File: config.mk
export PLATFORM = ihp-sg13g2
export DESIGN_NAME = parking_gate_ctrl
export DESIGN_NICKNAME = d
export VERILOG_FILES = /design/src/rtl/parking_gate_ctrl.sv
export SDC_FILE = /design/constraint.sdc
export NUM_CORES = 1
export LEC_CHECK = 0
export ABC_CLOCK_PERIOD_IN_PS = 1610
export BUFFER_PORTS_ARGS = -buffer_cell sg13g2_buf_2
export CAP_MARGIN = 20
export CORE_MARGIN = 20
export CORE_UTILIZATION = 35
export CTS_CLUSTER_SIZE = 6
export DETAILED_ROUTE_END_ITERATION = 10
export PLACE_DENSITY_LB_ADDON = 0.3
export RECOVER_POWER = 50
export SKIP_LAST_GASP = 1
export SYNTH_ARGS = -nofsm -noshare
export SYNTH_HDL_FRONTEND = slang
export SYNTH_SLANG_ARGS = --single-unit
File: constraint.sdc
create_clock -name clk -period 1.61 [get_ports clk]
set_input_delay 0.161 -clock clk [delete_from_list [all_inputs] [get_ports clk]]
set_output_delay 0.161 -clock clk [all_outputs]
set_load 0.005 [all_outputs]
File: src/rtl/parking_gate_ctrl.sv
// parking_gate_ctrl
// Car-park occupancy controller. It owns the single occupancy counter and runs
// one barrier FSM per gate (index 0 = entry, index 1 = exit). Each FSM has three
// states: IDLE, OPEN and HOLD. OPEN waits for a pass pulse. HOLD keeps the barrier
// up while the car clears. Pass pulses update the counter only when their gate is
// OPEN. Any other pulse, or a pass that would overflow or underflow the counter,
// sets the sticky err flag.
//
// Request/gate relation: ent_req/ext_req are levels. The controller does not
// acknowledge them. A request is sampled only while its FSM is IDLE and the
// capacity check allows it. The gate output is the only response, and it follows
// one cycle after the sample. car_in/car_out are single-cycle pulses. A pulse
// counts as a valid pass only in a cycle where the matching gate FSM is OPEN.
module parking_gate_ctrl #(
  parameter int CAPACITY   = 7,
  parameter int CNT_W      = 3,
  parameter int OPEN_TICKS = 50,
  parameter int HOLD_TICKS = 10
) (
  input  logic             clk,
  input  logic             reset,
  input  logic             ent_req,
  input  logic             ext_req,
  input  logic             car_in,
  input  logic             car_out,
  output logic             gate_in,
  output logic             gate_out,
  output logic [CNT_W-1:0] count,
  output logic             full,
  output logic             empty,
  output logic             err,
  output logic [1:0]       dbg_ent_state,
  output logic [1:0]       dbg_ext_state
);

  // Barrier FSM encoding, shared by both gates.
  localparam logic [1:0] S_IDLE = 2'd0;
  localparam logic [1:0] S_OPEN = 2'd1;
  localparam logic [1:0] S_HOLD = 2'd2;

  // The timer must hold values up to the larger of the two phase lengths minus one.
  localparam int TMAX = (OPEN_TICKS > HOLD_TICKS) ? OPEN_TICKS : HOLD_TICKS;
  localparam int TW   = (TMAX > 1) ? $clog2(TMAX) : 1;

  localparam logic [TW-1:0]    OPEN_LD = TW'(OPEN_TICKS - 1);
  localparam logic [TW-1:0]    HOLD_LD = TW'(HOLD_TICKS - 1);
  localparam logic [CNT_W-1:0] CAP_V   = CNT_W'(CAPACITY);

  // Per-gate state. Index 0 is the entry gate and index 1 is the exit gate.
  logic [1:0]       r_state    [2];
  logic [TW-1:0]    r_timer    [2];
  logic [1:0]       w_state_nx [2];
  logic [TW-1:0]    w_timer_nx [2];

  logic [1:0]       w_req;
  logic [1:0]       w_pass;
  logic [1:0]       w_allow;
  logic [1:0]       w_is_open;

  logic [CNT_W-1:0] r_count;
  logic [CNT_W-1:0] w_count_nx;
  logic             r_err;
  logic             w_full;
  logic             w_empty;
  logic             w_inc_ok;
  logic             w_dec_ok;
  logic             w_viol;

  // Gather per-gate inputs so both FSMs share a single next-state description.
  always_comb begin
    w_req        = {ext_req, ent_req};
    w_pass       = {car_out, car_in};
    w_allow      = {~w_empty, ~w_full};
    w_is_open[0] = (r_state[0] == S_OPEN);
    w_is_open[1] = (r_state[1] == S_OPEN);
  end

  // Barrier FSM next state and timer. A pass pulse takes priority over the
  // OPEN timeout, so a car arriving in the last OPEN cycle is still held.
  always_comb begin
    for (int g = 0; g < 2; g++) begin
      w_state_nx[g] = r_state[g];
      w_timer_nx[g] = r_timer[g];
      case (r_state[g])
        S_IDLE: begin
          if (w_req[g] && w_allow[g]) begin
            w_state_nx[g] = S_OPEN;
            w_timer_nx[g] = OPEN_LD;
          end
        end
        S_OPEN: begin
          if (w_pass[g]) begin
            w_state_nx[g] = S_HOLD;
            w_timer_nx[g] = HOLD_LD;
          end else if (r_timer[g] == '0) begin
            w_state_nx[g] = S_IDLE;
            w_timer_nx[g] = '0;
          end else begin
            w_timer_nx[g] = r_timer[g] - TW'(1);
          end
        end
        S_HOLD: begin
          // Always pass through IDLE after HOLD, even if the request is still
          // present. This forces a fresh capacity check before re-opening.
          if (r_timer[g] == '0) begin
            w_state_nx[g] = S_IDLE;
            w_timer_nx[g] = '0;
          end else begin
            w_timer_nx[g] = r_timer[g] - TW'(1);
          end
        end
        default: begin
          w_state_nx[g] = S_IDLE;
          w_timer_nx[g] = '0;
        end
      endcase
    end
  end

  // Barrier FSM registers. Reset closes both barriers immediately.
  always_ff @(posedge clk or posedge reset) begin
    if (reset) begin
      for (int g = 0; g < 2; g++) begin
        r_state[g] <= S_IDLE;
        r_timer[g] <= '0;
      end
    end else begin
      for (int g = 0; g < 2; g++) begin
        r_state[g] <= w_state_nx[g];
        r_timer[g] <= w_timer_nx[g];
      end
    end
  end

  // Counter arbitration and violation detection. Only pulses seen while the
  // matching gate is OPEN can move the count. Bounds are checked so the
  // count never wraps.
  always_comb begin
    w_inc_ok = car_in  && w_is_open[0] && (r_count < CAP_V);
    w_dec_ok = car_out && w_is_open[1] && (r_count != '0);
    w_viol   = (car_in  && !w_is_open[0])
            || (car_out && !w_is_open[1])
            || (car_in  &&  w_is_open[0] && (r_count >= CAP_V))
            || (car_out &&  w_is_open[1] && (r_count == '0));
    w_count_nx = r_count;
    case ({w_inc_ok, w_dec_ok})
      2'b10:   w_count_nx = r_count + CNT_W'(1);
      2'b01:   w_count_nx = r_count - CNT_W'(1);
      default: w_count_nx = r_count;
    endcase
  end

  // Occupancy counter register.
  always_ff @(posedge clk or posedge reset) begin
    if (reset) begin
      r_count <= '0;
    end else begin
      r_count <= w_count_nx;
    end
  end

  // Sticky violation flag. Only reset clears it.
  always_ff @(posedge clk or posedge reset) begin
    if (reset) begin
      r_err <= 1'b0;
    end else if (w_viol) begin
      r_err <= 1'b1;
    end
  end

  // Indicators are decoded directly from the registered count.
  always_comb begin
    w_full  = (r_count == CAP_V);
    w_empty = (r_count == '0);
  end

  // Output mapping. The barrier is up in both OPEN and HOLD.
  always_comb begin
    gate_in       = (r_state[0] != S_IDLE);
    gate_out      = (r_state[1] != S_IDLE);
    count         = r_count;
    full          = w_full;
    empty         = w_empty;
    err           = r_err;
    dbg_ent_state = r_state[0];
    dbg_ext_state = r_state[1];
  end

endmodule
## Word-level counts from Yosys, hierarchy flattened

Cells that the tools add are included.

| word-level totals | value |
|---|---|
| register bits after elaboration | 20 |
| bits of input ports | 6 |
| output and inout port bits | 12 |
| word-level logic and storage cells | 64 |

| cells by class | value |
|---|---|
| $add $sub $neg | 4 |
| order comparisons | 2 |
| eq/ne operators | 9 |
| muxes and demuxes | 17 |
| bitwise operators | 2 |
| reductions and logical operators | 24 |

Operator list:

| kind | number |
|---|---|
| $mux 6 | 6 |
| $pmux 6 s3 | 2 |
| $logic_not 6->1 | 2 |
| $mux 2 | 6 |
| $pmux 2 s3 | 2 |
| $sub 6x1->6 const B | 2 |
| $logic_and 1x1->1 | 10 |
| $eq 2x1->1 const B | 3 |
| $eq 2x2->1 const B | 3 |
| $pmux 3 s2 | 1 |
| $reduce_bool 2->1 | 3 |
| $logic_not 2->1 | 2 |
| $ne 2x2->1 const B | 2 |
| $add 3x1->3 const B | 1 |
| $eq 3x3->1 const B | 1 |
| $ge 3x3->1 const B | 1 |
| $logic_not 3->1 | 1 |
| $logic_or 1x1->1 | 3 |
| $lt 3x3->1 const B | 1 |
| $reduce_bool 3->1 | 1 |
| $sub 3x1->3 const B | 1 |
| $logic_not 1->1 | 2 |
| $not 1->1 | 2 |

## Longest topological paths before layout

Gate-level depths: netlist of run 1.

| depth | value |
|---|---|
| depth after elaboration | 6 |
| depth in mapped cells | 6 |
| depth with buffers taken out | 5 |

## Least setup slack after synthesis of run 1

Ideal clock, no wire load.

| timing path | value |
|---|---|
| kind | register -> register |
| from | register r_state (netlist bit dbg_ext_state[1]) |
| to | register r_timer[4] (netlist bit) |
| library setup time | 0.119 ns |
| data arrival time | 0.805 ns |
| data required time | 1.491 ns |
| slack | 0.687 ns |
| cell stages (with the launch flop) | 6 |
| buffers on the path | 0 |
| clock period less this slack | 0.923 ns |
| path through | dfrbpq_1 > nand2b_2 > o21ai_1 > nand3_1 > or2_1 > nand3_1 |

| between the ends | value |
|---|---|
| cells in the longest elaborated chain, start to end | 2 |
| elaborated cells between the ends (all ways) | 5 |
| classes of those cells | eq/ne (3); mux (1); reduce/logical (1) |

Ends and longest elaborated chain:

| item | line | text |
|---|---|---|
| from (decl) | 50 | `logic [1:0] r_state [2];` |
| from (signal, indexed assignment) | 129 | `r_state[g] <= w_state_nx[g];` |
| $eq 2x2->1, or another cell as far along | 84 | `case (r_state[g])` |
| $pmux 6 s3 or $ne 2x2->1 (tied branches) | n/a |  |
| to (signal, indexed assignment) | 130 | `r_timer[g] <= w_timer_nx[g];` |
| to (decl) | 51 | `logic [TW-1:0] r_timer [2];` |

Several ways; a longest one is shown, not always the timed one.
A chain may end at the register's enable or synchronous reset.

## Worst setup path in the final report of run 1

| timing path | value |
|---|---|
| from | register r_state (netlist bit dbg_ext_state[1]) |
| to | register r_count[1] (netlist: count[1]) |

| between the ends | value |
|---|---|
| cells in the longest elaborated chain, start to end | 5 |
| elaborated cells between the ends (all ways) | 7 |
| classes of those cells | eq/ne (3); mux (1); reduce/logical (3) |

Ends and longest elaborated chain:

| item | line | text |
|---|---|---|
| $eq 2x1->1 (*) | 75 | `w_is_open[1] = (r_state[1] == S_OPEN);` |
| $logic_and 1x1->1 (*) (2 in a row) | 140 | `w_dec_ok = car_out && w_is_open[1] && (r_count != '0);` |
| $eq 2x1->1 or $eq 2x2->1 (tied branches) | 146 | `case ({w_inc_ok, w_dec_ok})` |
| $pmux 3 s2 or $reduce_bool 2->1 (tied branches) | n/a |  |
| to (signal assigned) | 158 | `r_count <= w_count_nx;` |
| to (decl) | 60 | `logic [CNT_W-1:0] r_count;` |

Mark *: on every way between the ends. The rest lies on a longest branch, timed or not.

==> summary.txt, run 1 <==
Run status
  – Outcome: finished, final reports clean

Global routing
  – First-pass GRT wire length: 6228 um
  – GR Util Metal2: 9.970%
  – Initial antenna violation count: 0
  – Metal3 Resource Use GR: 6.328%
  – Congestion Overflow GR: 0
  – Largest net degree at the start of global routing: 9
  – Metal4 usage: less than 1%
  – Gr busiest metal: Metal2
  – Total Routing Usage GR: 3.984%
  – Vias in the first global route: 1062

Floorplan
  – Die Span Y: 120.5 um
  – Initial Util: between 30% and 40%
  – Die width: 120.5 um
  – Die Area: 0.01451 sq mm
  – Well tap count: 0
  – Core box area: 0.006060 sq mm
  – I/O pins: 18
  – # rows: 20

Job
  – MaxCap Viol Count: 0

Placed design
  – Routability cong.: 0.4963
  – # port buffers: 17
  – Inst Count DP: between 150 and 200
  – Hpwl dp: ~3300 um
  – Placed Area: 0.002426 sq mm

Finish
  – FF+latch area: 979.8 sq um
  – Synthesis-to-layout area growth: 9.848%
  – Post-route cell area: between 0.002 and 0.0025 sq mm
  – Fillers: 396
  – Fin cells: 184
  – End-of-flow core utilization: 41.08%
  – Multi-input logic area: 0.001170 sq mm
  – Number of diodes: 0
  – Nets: 192
  – Share of cells above drive strength 1: 11.41%

Detailed routing
  – Metal3 WL: about 1800 um
  – First DRT Iteration DRCs: 69
  – DRT antenna net count: 0
  – DRT Metal2 WL: between 2000 and 2500 um
  – Via count: 1151
  – DR WL/cell: 22.27 um
  – Drt pass-1 iters: 4
  – Metal4 wire len: about 160 um
  – Final wirelength: 4097 um
  – Remaining DRCs: 0
  – Vias per cell: 6.255

Yosys
  – Synth area leaders: dfrbpq_1, o21ai_1, nor2_1
  – Synth Flop Type: dfrbpq_1
  – Ys Warns: 1
  – Most common cell in the netlist: o21ai_1
  – Post-synthesis register bit count: 20
  – Sequential area share after synthesis: 43.24%
  – Post-Syn Area per Cell: approximately 14 sq um
  – Share of the synthesized area in the top cell type: ~43%
  – Cells after synthesis: 159
  – Synth cell count leaders: o21ai_1, dfrbpq_1, nor2_1, a21oi_1, nand2b_1
  – Cell taking the most area after synthesis: dfrbpq_1
  – Post-synthesis net count: 165
  – Synthesized cell area: 0.002266 sq mm
  – Library cells used by synthesis: 24

Worst setup path
  – Worst EP required: around 1.6 ns
  – Crit-path max FO: 7
  – Startpoint type of the worst setup path: flop
  – CP peak stage delay: 0.24 ns
  – Crit end category: flop
  – Critical Path AT: 1.08 ns
  – Crit path max-delay cell type: dfrbpq_1
  – R2R setup slack: 0.56 ns
  – Critical path, cell by cell: nand3b_1, nor2b_1, a21oi_1, a221oi_1
  – Critical path class: reg2reg

Timing
  – Final hold vios: 0
  – RSZ-0062 raised after global routing: false
  – Fin. max-slew vios: 0
  – Post-route minimum period: 1.055 ns
  – Slew HR: 87.66%
  – Final period utilization: 65.53%
  – Peak Freq: about 950 MHz
  – Max-fanout violation count: 0
  – Endpoints failing setup: 0
  – Worst slew pin tran: 0.3094 ns
  – Setup Total Neg Slack: 0 ns
  – Clock Skews: approximately 0.0049 ns

CTS
  – Clock Tree Buf Depth: 2
  – CTS clk-pin slew, worst paths: ~0.04 ns
  – CTS Root Buffer Type: buf_4
  – Hold_buf cts: 0
  – Num CTS Buffers: 5
  – H-Tree Depth: 2
  – Post-CTS Resized: 0
  – Later-pin clock latency in the skew report: 0.19 ns
  – CTS sink cnt: 20
  – Setup bufs post-CTS: 0
  – CTS tree: done

Power
  – Leak Pwr: 231.7 nW
  – Worst VDD drop: 6203 uV
  – P per Cell Area: 747.9 mW/mm^2

Min path
  – Hold WC Path Type: in2reg
[metrics by stage]
stage / hold WS, ns / total power [mW] / setup slack (ns)
after global routing: 0.1834 / 1.978 / 0.4845
after CTS: 0.1791 / 1.873 / 0.5492
after detailed placement: 0.2982 / 1.648 / 0.5584
after global placement: 0.2898 / 1.635 / 0.6167
after floorplan: 0.2709 / 1.488 / 0.6865
final: 0.1801 / 1.862 / 0.5550
[cells in the final DEF (no fill, tap or decap)]
cell	count
nor4_2	1
nor2_1	15
and2_1	6
o21ai_1	23
nand3b_1	3
mux2_1	1
nor3_1	6
nand2b_2	1
a22oi_1	5
a21o_1	4
or2_1	5
buf_1	15
nor2b_1	9
or3_1	2
nor3_2	2
nand2_1	7
buf_2	12
a21oi_1	12
buf_4	5
dfrbpq_1	20
inv_1	9
nand3_1	7
a221oi_1	2
nand2b_1	12
[per-layer routing]
metal	share of wire, %	vias to the layer above
Metal5	0	-
Metal4	3.9	0
Metal3	43	37
Metal2	53	500
Metal1	-	614
[registers in the layout (all words and copies together) (netlist names)]
name           flops
err                1
dbg_ent_state      2
count              3
r_timer           12
dbg_ext_state      2
[logic make-up (layout without fill, tap and decap cells)]
logic type,after synthesis,after routing,share of synthesized area [%]
and+or+nand+nor,76,76,30.91
buffers and inverters,16,41,5.125
DFF,20,20,43.24
AOI/OAI and AO/OA,46,46,19.93
muxes,1,1,0.8007
[critical path: cells and delay by family (launching register included)]
| family | cells | cell delay (ns) |
|---|---|---|
| AO/OA/AOI/OAI | 2 | 0.29 |
| AND/OR/NAND/NOR | 2 | 0.37 |
| flip-flops | 1 | 0.24 |
[worst paths after layout]
| kind | startpoint | to | cells past startpoint |
|---|---|---|---|
| worst max register to register | dbg_ext_state[1]$_DFFE_PP0P_ | count[1]$_DFFE_PP0P_ | 4 |
| worst min register to register | err$_DFFE_PP0P_ | err$_DFFE_PP0P_ | 1 |
| worst min-delay path | ent_req | r_timer[11]$_DFFE_PP0P_ | 3 |
| max in group asynchronous | reset | r_timer[0]$_DFFE_PP0P_ | 3 |
| worst max-delay path | dbg_ext_state[1]$_DFFE_PP0P_ | count[1]$_DFFE_PP0P_ | 4 |
| min in group asynchronous | reset | dbg_ent_state[0]$_DFFE_PP0P_ | 2 |
[cell type report]
type | instances | share of cell area [%]
Sequential cell | 20 | 39.36
Multi-Input combinational cell | 123 | 47.01
Clock buffer | 5 | 2.915
Timing Repair Buffer | 27 | 8.746
Inverter | 9 | 1.968
[power breakdown]
part / total, mW / internal, mW / switching, mW
Combinational: 0.639 / 0.295 / 0.343
Sequential: 1.00 / 0.898 / 0.102
Clock: 0.223 / 0.114 / 0.109
Total: 1.86 / 1.31 / 0.554
Note: power is estimated with default switching activity, not from simulation.
==> run 2, diff against run 1 <==
--- a/config.mk
+++ b/config.mk
@@ -5,7 +5,7 @@
 export SDC_FILE = /design/constraint.sdc
 export NUM_CORES = 1
 export LEC_CHECK = 0
-export ABC_CLOCK_PERIOD_IN_PS = 1610
+export ABC_CLOCK_PERIOD_IN_PS = 1000
 export BUFFER_PORTS_ARGS = -buffer_cell sg13g2_buf_2
 export CAP_MARGIN = 20
 export CORE_MARGIN = 20
==> constraint.sdc (replaced) <==
create_clock -name clk -period 1 [get_ports clk]
set_input_delay 0.1 -clock clk [delete_from_list [all_inputs] [get_ports clk]]
set_output_delay 0.1 -clock clk [all_outputs]
set_load 0.005 [all_outputs]
==> run 2 against run 1 <==
Clock skew shrank 0.0039 ns. Non-clock buffer count grew 16. Critical path depth grew 1. First-iteration DRC count shrank 4.3%. Register-to-register slack lost 0.55 ns. Combinational power grew 85%. Critical path type unchanged. Largest cell class unchanged.
==> summary.txt, run 2 (same netlist as run 1, synthesis figures left out) <==
Global routing
  – Initial antenna violation count: 0
  – Congestion Overflow GR: 0
  – First-pass GRT wire length: about 7000 um
  – Vias in the first global route: 1211
  – Largest net degree at the start of global routing: 9
  – Total Routing Usage GR: 4.415%

Finish
  – Most frequent cells in the layout: buf_1, o21ai_1, dfrbpq_1
  – Number of diodes: 0
  – Top reg by flops: r_timer
  – Synthesis-to-layout area growth: 16.49%
  – Nets: 208
  – Largest register FFs: 12
  – Share of cells above drive strength 1: 16.50%
  – Leading cell type in the layout, fill and taps excluded: buf_1
  – End-of-flow core utilization: 43.56%
  – Post-route cell area: 0.002640 sq mm

Floorplan
  – Die Span Y: between 100 and 150 um
  – Die Area: between 0.01 and 0.015 sq mm
  – Initial Util: 37.40%
  – # rows: 20
  – Die width: 120.5 um
  – I/O pins: 18
  – Core box area: a little over 0.006 sq mm
  – Well tap count: 0

Timing
  – Final hold vios: 0
  – Final period utilization: between 90 and 100%
  – Worst slew pin tran: 0.2137 ns
  – Clock Skews: 0.0009764 ns
  – Post-route minimum period: a little under 1 ns
  – Max-fanout violation count: 0
  – RSZ-0062 raised after global routing: true
  – Slew HR: between 90% and 100%
  – WHS: 0.1366 ns
  – Fin. max-slew vios: 0
  – Endpoints failing setup: 0
  – Worst Setup Slack, final: just under 0.01 ns
  – Peak Freq: 1010 MHz

Worst setup path
  – CP peak stage delay: about 0.24 ns
  – Worst EP required: ~1.1 ns
  – R2r endpoint: r_timer[10]$_DFFE_PP0P_
  – Reg-to-reg startpoint: r_timer[7]$_DFFE_PP0P_
  – Worst setup path end: r_timer[10]$_DFFE_PP0P_
  – Startpoint type of the worst setup path: flop
  – Critical path class: reg2reg
  – CP Launch Point: r_timer[7]$_DFFE_PP0P_
  – Critical Path AT: about 1.1 ns
  – Crit-path max FO: 5
  – R2R setup slack: 0.01 ns
  – Crit end category: flop
  – Critical path, cell by cell: nor4_2, and2_2, nand2b_1, a21o_1, a22oi_1
  – Worst r2r path cells: 5
  – Crit path max-delay cell type: nor4_2

Power
  – Worst VDD drop: 5751 uV
  – Leak Pwr: around 220 nW
  – P per Cell Area: 1184 mW/mm^2
  – Overall power: approximately 3.1 mW

Detailed routing
  – DRT antenna net count: 0
  – Metal4 wire len: 207 um
  – DRT Metal2 WL: approximately 2400 um
  – Drt pass-1 iters: 4
  – Final wirelength: around 4400 um
  – First DRT Iteration DRCs: 66
  – DR WL/cell: approximately 22 um
  – Via count: 1251
  – Metal3 WL: 1766 um
  – Top Layer Used: Metal4
  – Vias per cell: 6.255
  – Remaining DRCs: 0

Run status
  – Outcome: finished, final reports clean

CTS
  – CTS tree: done
  – Num CTS Buffers: 5
  – H-Tree Depth: 2
  – Later-pin clock latency in the skew report: 0.19 ns
  – Clock Tree Buf Depth: 2
  – CTS Root Buffer Type: buf_4
  – CTS clk-pin slew, worst paths: ~0.040 ns
  – CTS sink cnt: 20

Placed design
  – Placed Area: 0.002535 sq mm
  – # port buffers: 17
  – Hpwl dp: 3455 um
  – Worst slack, placed: 0.03267 ns
  – Routability cong.: 0.4970

Min path
  – Hold WC Path Type: in2reg
  – HP Start: ent_req

Job
  – MaxCap Viol Count: 0
run 2: cell count changes in the layout (fill, tap and decap cells not counted), sizes merged:
cell,change
buf,+16
run 2: how the worst min path moves through the flow:
stage,depth (start not counted),slack (ns),end
finish,3,0.14,r_timer[11]$_DFFE_PP0P_
global route,3,0.14,r_timer[11]$_DFFE_PP0P_
CTS,3,0.13,r_timer[11]$_DFFE_PP0P_
detailed placement,1,0.29,dbg_ext_state[0]$_DFFE_PP0P_
global placement,2,0.28,r_timer[11]$_DFFE_PP0P_
floorplan,2,0.23,r_timer[11]$_DFFE_PP0P_
run 2: area by class of cell:
type	instances	area, sq um
multi-input combinational	123	1187
clock buffer	5	72.58
timing repair buffer	43	352.0
fill	389	3420
sequential	20	979.8
inverter	9	48.99
run 2: layer usage:
layer   up-vias  GRT usage, %
Metal5        -             0
Metal4        0             0
Metal3       42         6.680
Metal2      557         11.60
Metal1      652             -
run 2: what timing repair did:
action | CTS | global route
resized for setup | 0 | 7
hold buffers | 0 | 0
setup buffers | 0 | 2
endpoints found under the setup margin | 0 | 8
run 2: metrics by stage:
stage,setup TNS (ns),cells
6_report,0,200
5_1_grt,-0.1298,200
4_1_cts,0,198
3_5_place_dp,0,193
3_3_place_gp,0,193
2_1_floorplan,0,159
run 2: critical path, delay by kind of cell, from the launching register on:
kind	cells	cell delay, ns
flip-flops	1	0.22
AO/OA/AOI/OAI	2	0.15
AND/OR/NAND/NOR	3	0.50
run 2: report_power, final:
group	switching (mW)	internal (mW)	total [mW]
clock network	0.175	0.184	0.358
logic	0.625	0.554	1.18
registers	0.143	1.45	1.59
==> run 3, diff against run 2 <==
--- a/config.mk
+++ b/config.mk
@@ -12,7 +12,6 @@
 export CORE_UTILIZATION = 35
 export CTS_CLUSTER_SIZE = 6
 export DETAILED_ROUTE_END_ITERATION = 10
-export PLACE_DENSITY_LB_ADDON = 0.3
 export RECOVER_POWER = 50
 export SKIP_LAST_GASP = 1
 export SYNTH_ARGS = -nofsm -noshare
==> run 3 against run 2 <==
Clock-buffer cell count is the same. Routed wire length is 3.5% higher. Final area increased by 1.3%. Die area is the same. Sequential power about the same. Highest routed layer unchanged. Utilization up 0.57 points. Non-clock buffer count up 4.
==> summary.txt, run 3 (same netlist as run 1, synthesis figures left out) <==
Detailed routing
  – Remaining DRCs: 0
  – Via count: 1255
  – Drt pass-1 iters: 4
  – DR WL/cell: ~22 um
  – Vias per cell: 6.152
  – Final wirelength: 4557 um
  – First DRT Iteration DRCs: 61
  – DRT antenna net count: 0

Power
  – Worst VDD drop: 8106 uV
  – Leak Pwr: 219.5 nW
  – P per Cell Area: 1195 mW/mm^2
  – Overall power: about 3.2 mW

CTS
  – Num CTS Buffers: 5
  – CTS clk-pin slew, worst paths: 0.04 ns
  – CTS sink cnt: 20
  – CTS tree: done
  – Clock Tree Buf Depth: 2
  – Later-pin clock latency in the skew report: 0.18 ns
  – H-Tree Depth: 2
  – CTS Root Buffer Type: buf_4

Timing
  – Endpoints failing setup: 0
  – Post-route minimum period: 0.9683 ns
  – Slew HR: roughly 91%
  – Worst slew pin tran: 0.2299 ns
  – Clock Skews: 0.004302 ns
  – RSZ-0062 raised after global routing: true
  – Final hold vios: 0
  – Max-fanout violation count: 0
  – Final period utilization: 96.83%
  – Setup Total Neg Slack: 0 ns
  – Peak Freq: 1033 MHz
  – Worst Setup Slack, final: approximately 0.032 ns
  – Fin. max-slew vios: 0

Finish
  – Largest register FFs: 12
  – Synthesis-to-layout area growth: 18.01%
  – Share of cells above drive strength 1: a little under a fifth
  – Leading cell type in the layout, fill and taps excluded: buf_1
  – Fin cells: 204
  – Fillers: 400
  – Most frequent cells in the layout: buf_1, o21ai_1, buf_2
  – End-of-flow core utilization: 44.13%
  – Number of diodes: 0
  – Top reg by flops: r_timer
  – Nets: 212

Min path
  – Hold WC Path Type: in2reg
  – HP Start: ent_req

Global routing
  – GR Util Metal2: 10.70%
  – Vias in the first global route: 1223
  – Gr busiest metal: Metal2
  – Initial antenna violation count: 0
  – Metal4 usage: 0%
  – First-pass GRT wire length: roughly 7000 um
  – Congestion Overflow GR: 0
  – Metal3 Resource Use GR: 6.856%
  – Largest net degree at the start of global routing: 9
  – Total Routing Usage GR: 4.271%

Worst setup path
  – Critical Path AT: about 1.0 ns
  – Reg-to-reg startpoint: r_timer[6]$_DFFE_PP0P_
  – Crit-path max FO: 4
  – Crit end category: flop
  – Startpoint type of the worst setup path: flop
  – Worst EP required: 1.07 ns
  – CP Launch Point: r_timer[6]$_DFFE_PP0P_
  – Critical path class: reg2reg

Job
  – MaxCap Viol Count: 0

Floorplan
  – Well tap count: 0
  – Die width: 120.5 um
  – Die Area: 0.01451 sq mm
  – I/O pins: 18
  – # rows: 20
  – Die Span Y: 120.5 um
  – Core box area: 0.006060 sq mm
  – Initial Util: 37.40%

Placed design
  – Inst Count DP: 188
  – Routability cong.: 0.4991
  – # port buffers: 17
  – Worst slack, placed: -0.01192 ns
  – Hpwl dp: 3389 um

Run status
  – Outcome: finished, final reports clean
-- run 3: area by class of cell --
| class | count | area, sq um | area share [%] |
|---|---|---|---|
| flip-flops and latches | 20 | 988.8 | 36.97 |
| multi-input cells | 123 | 1187 | 44.37 |
| inverters | 9 | 48.99 | 1.832 |
| clock buffers | 5 | 72.58 | 2.714 |
| repair buffers | 47 | 377.4 | 14.11 |
-- run 3: timing repair --
action                                  in CTS  in global routing
endpoints found under the setup margin       2                 13
gates resized for setup                      0                 12
hold buffers                                 0                  0
pin swaps                                    2                  8
setup buffers                                3                  8
-- run 3: final timing paths --
path                                                 to  slack (ns)  cells after the start
setup reg to reg                 r_timer[9]$_DFFE_PP0P_        0.03                      7
min in group asynchronous        r_timer[7]$_DFFE_PP0P_        0.26                      2
max in group asynchronous          count[0]$_DFFE_PP0P_        0.44                      3
hold reg to reg            dbg_ent_state[0]$_DFFE_PP0P_        0.29                      1
setup / recovery                 r_timer[9]$_DFFE_PP0P_        0.03                      7
hold / removal                  r_timer[11]$_DFFE_PP0P_        0.14                      3
-- run 3: metrics by stage --
stage	hold WS [ns]	area [sq um]
3_3_place_gp	0.2910	2526
3_5_place_dp	0.2942	2526
5_1_grt	0.1499	2674
2_1_floorplan	0.2251	2266
4_1_cts	0.1317	2620
6_report	0.1379	2674
-- run 3: power by group --
part	switching, mW	internal [mW]
clock network	0.173	0.184
logic	0.652	0.576
registers	0.153	1.46
total	0.978	2.22
-- run 3: critical path, cell delays in order, from the launching register on --
cell and delay, ns:
dfrbpq_2 0.20, buf_1 0.08, or2_1 0.12, buf_1 0.11, o21ai_1 0.11, o21ai_1 0.09
a22oi_1 0.09, o21ai_1 0.05
-- run 3: per-layer routing --
| layer | routed length [um] | share of wire, % | up-vias |
|---|---|---|---|
| Metal5 | 0 | 0 | - |
| Metal2 | 2384 | 52 | 550 |
| Metal4 | 239 | 5.2 | 0 |
| Metal1 | - | - | 658 |
| Metal3 | 1934 | 42 | 47 |
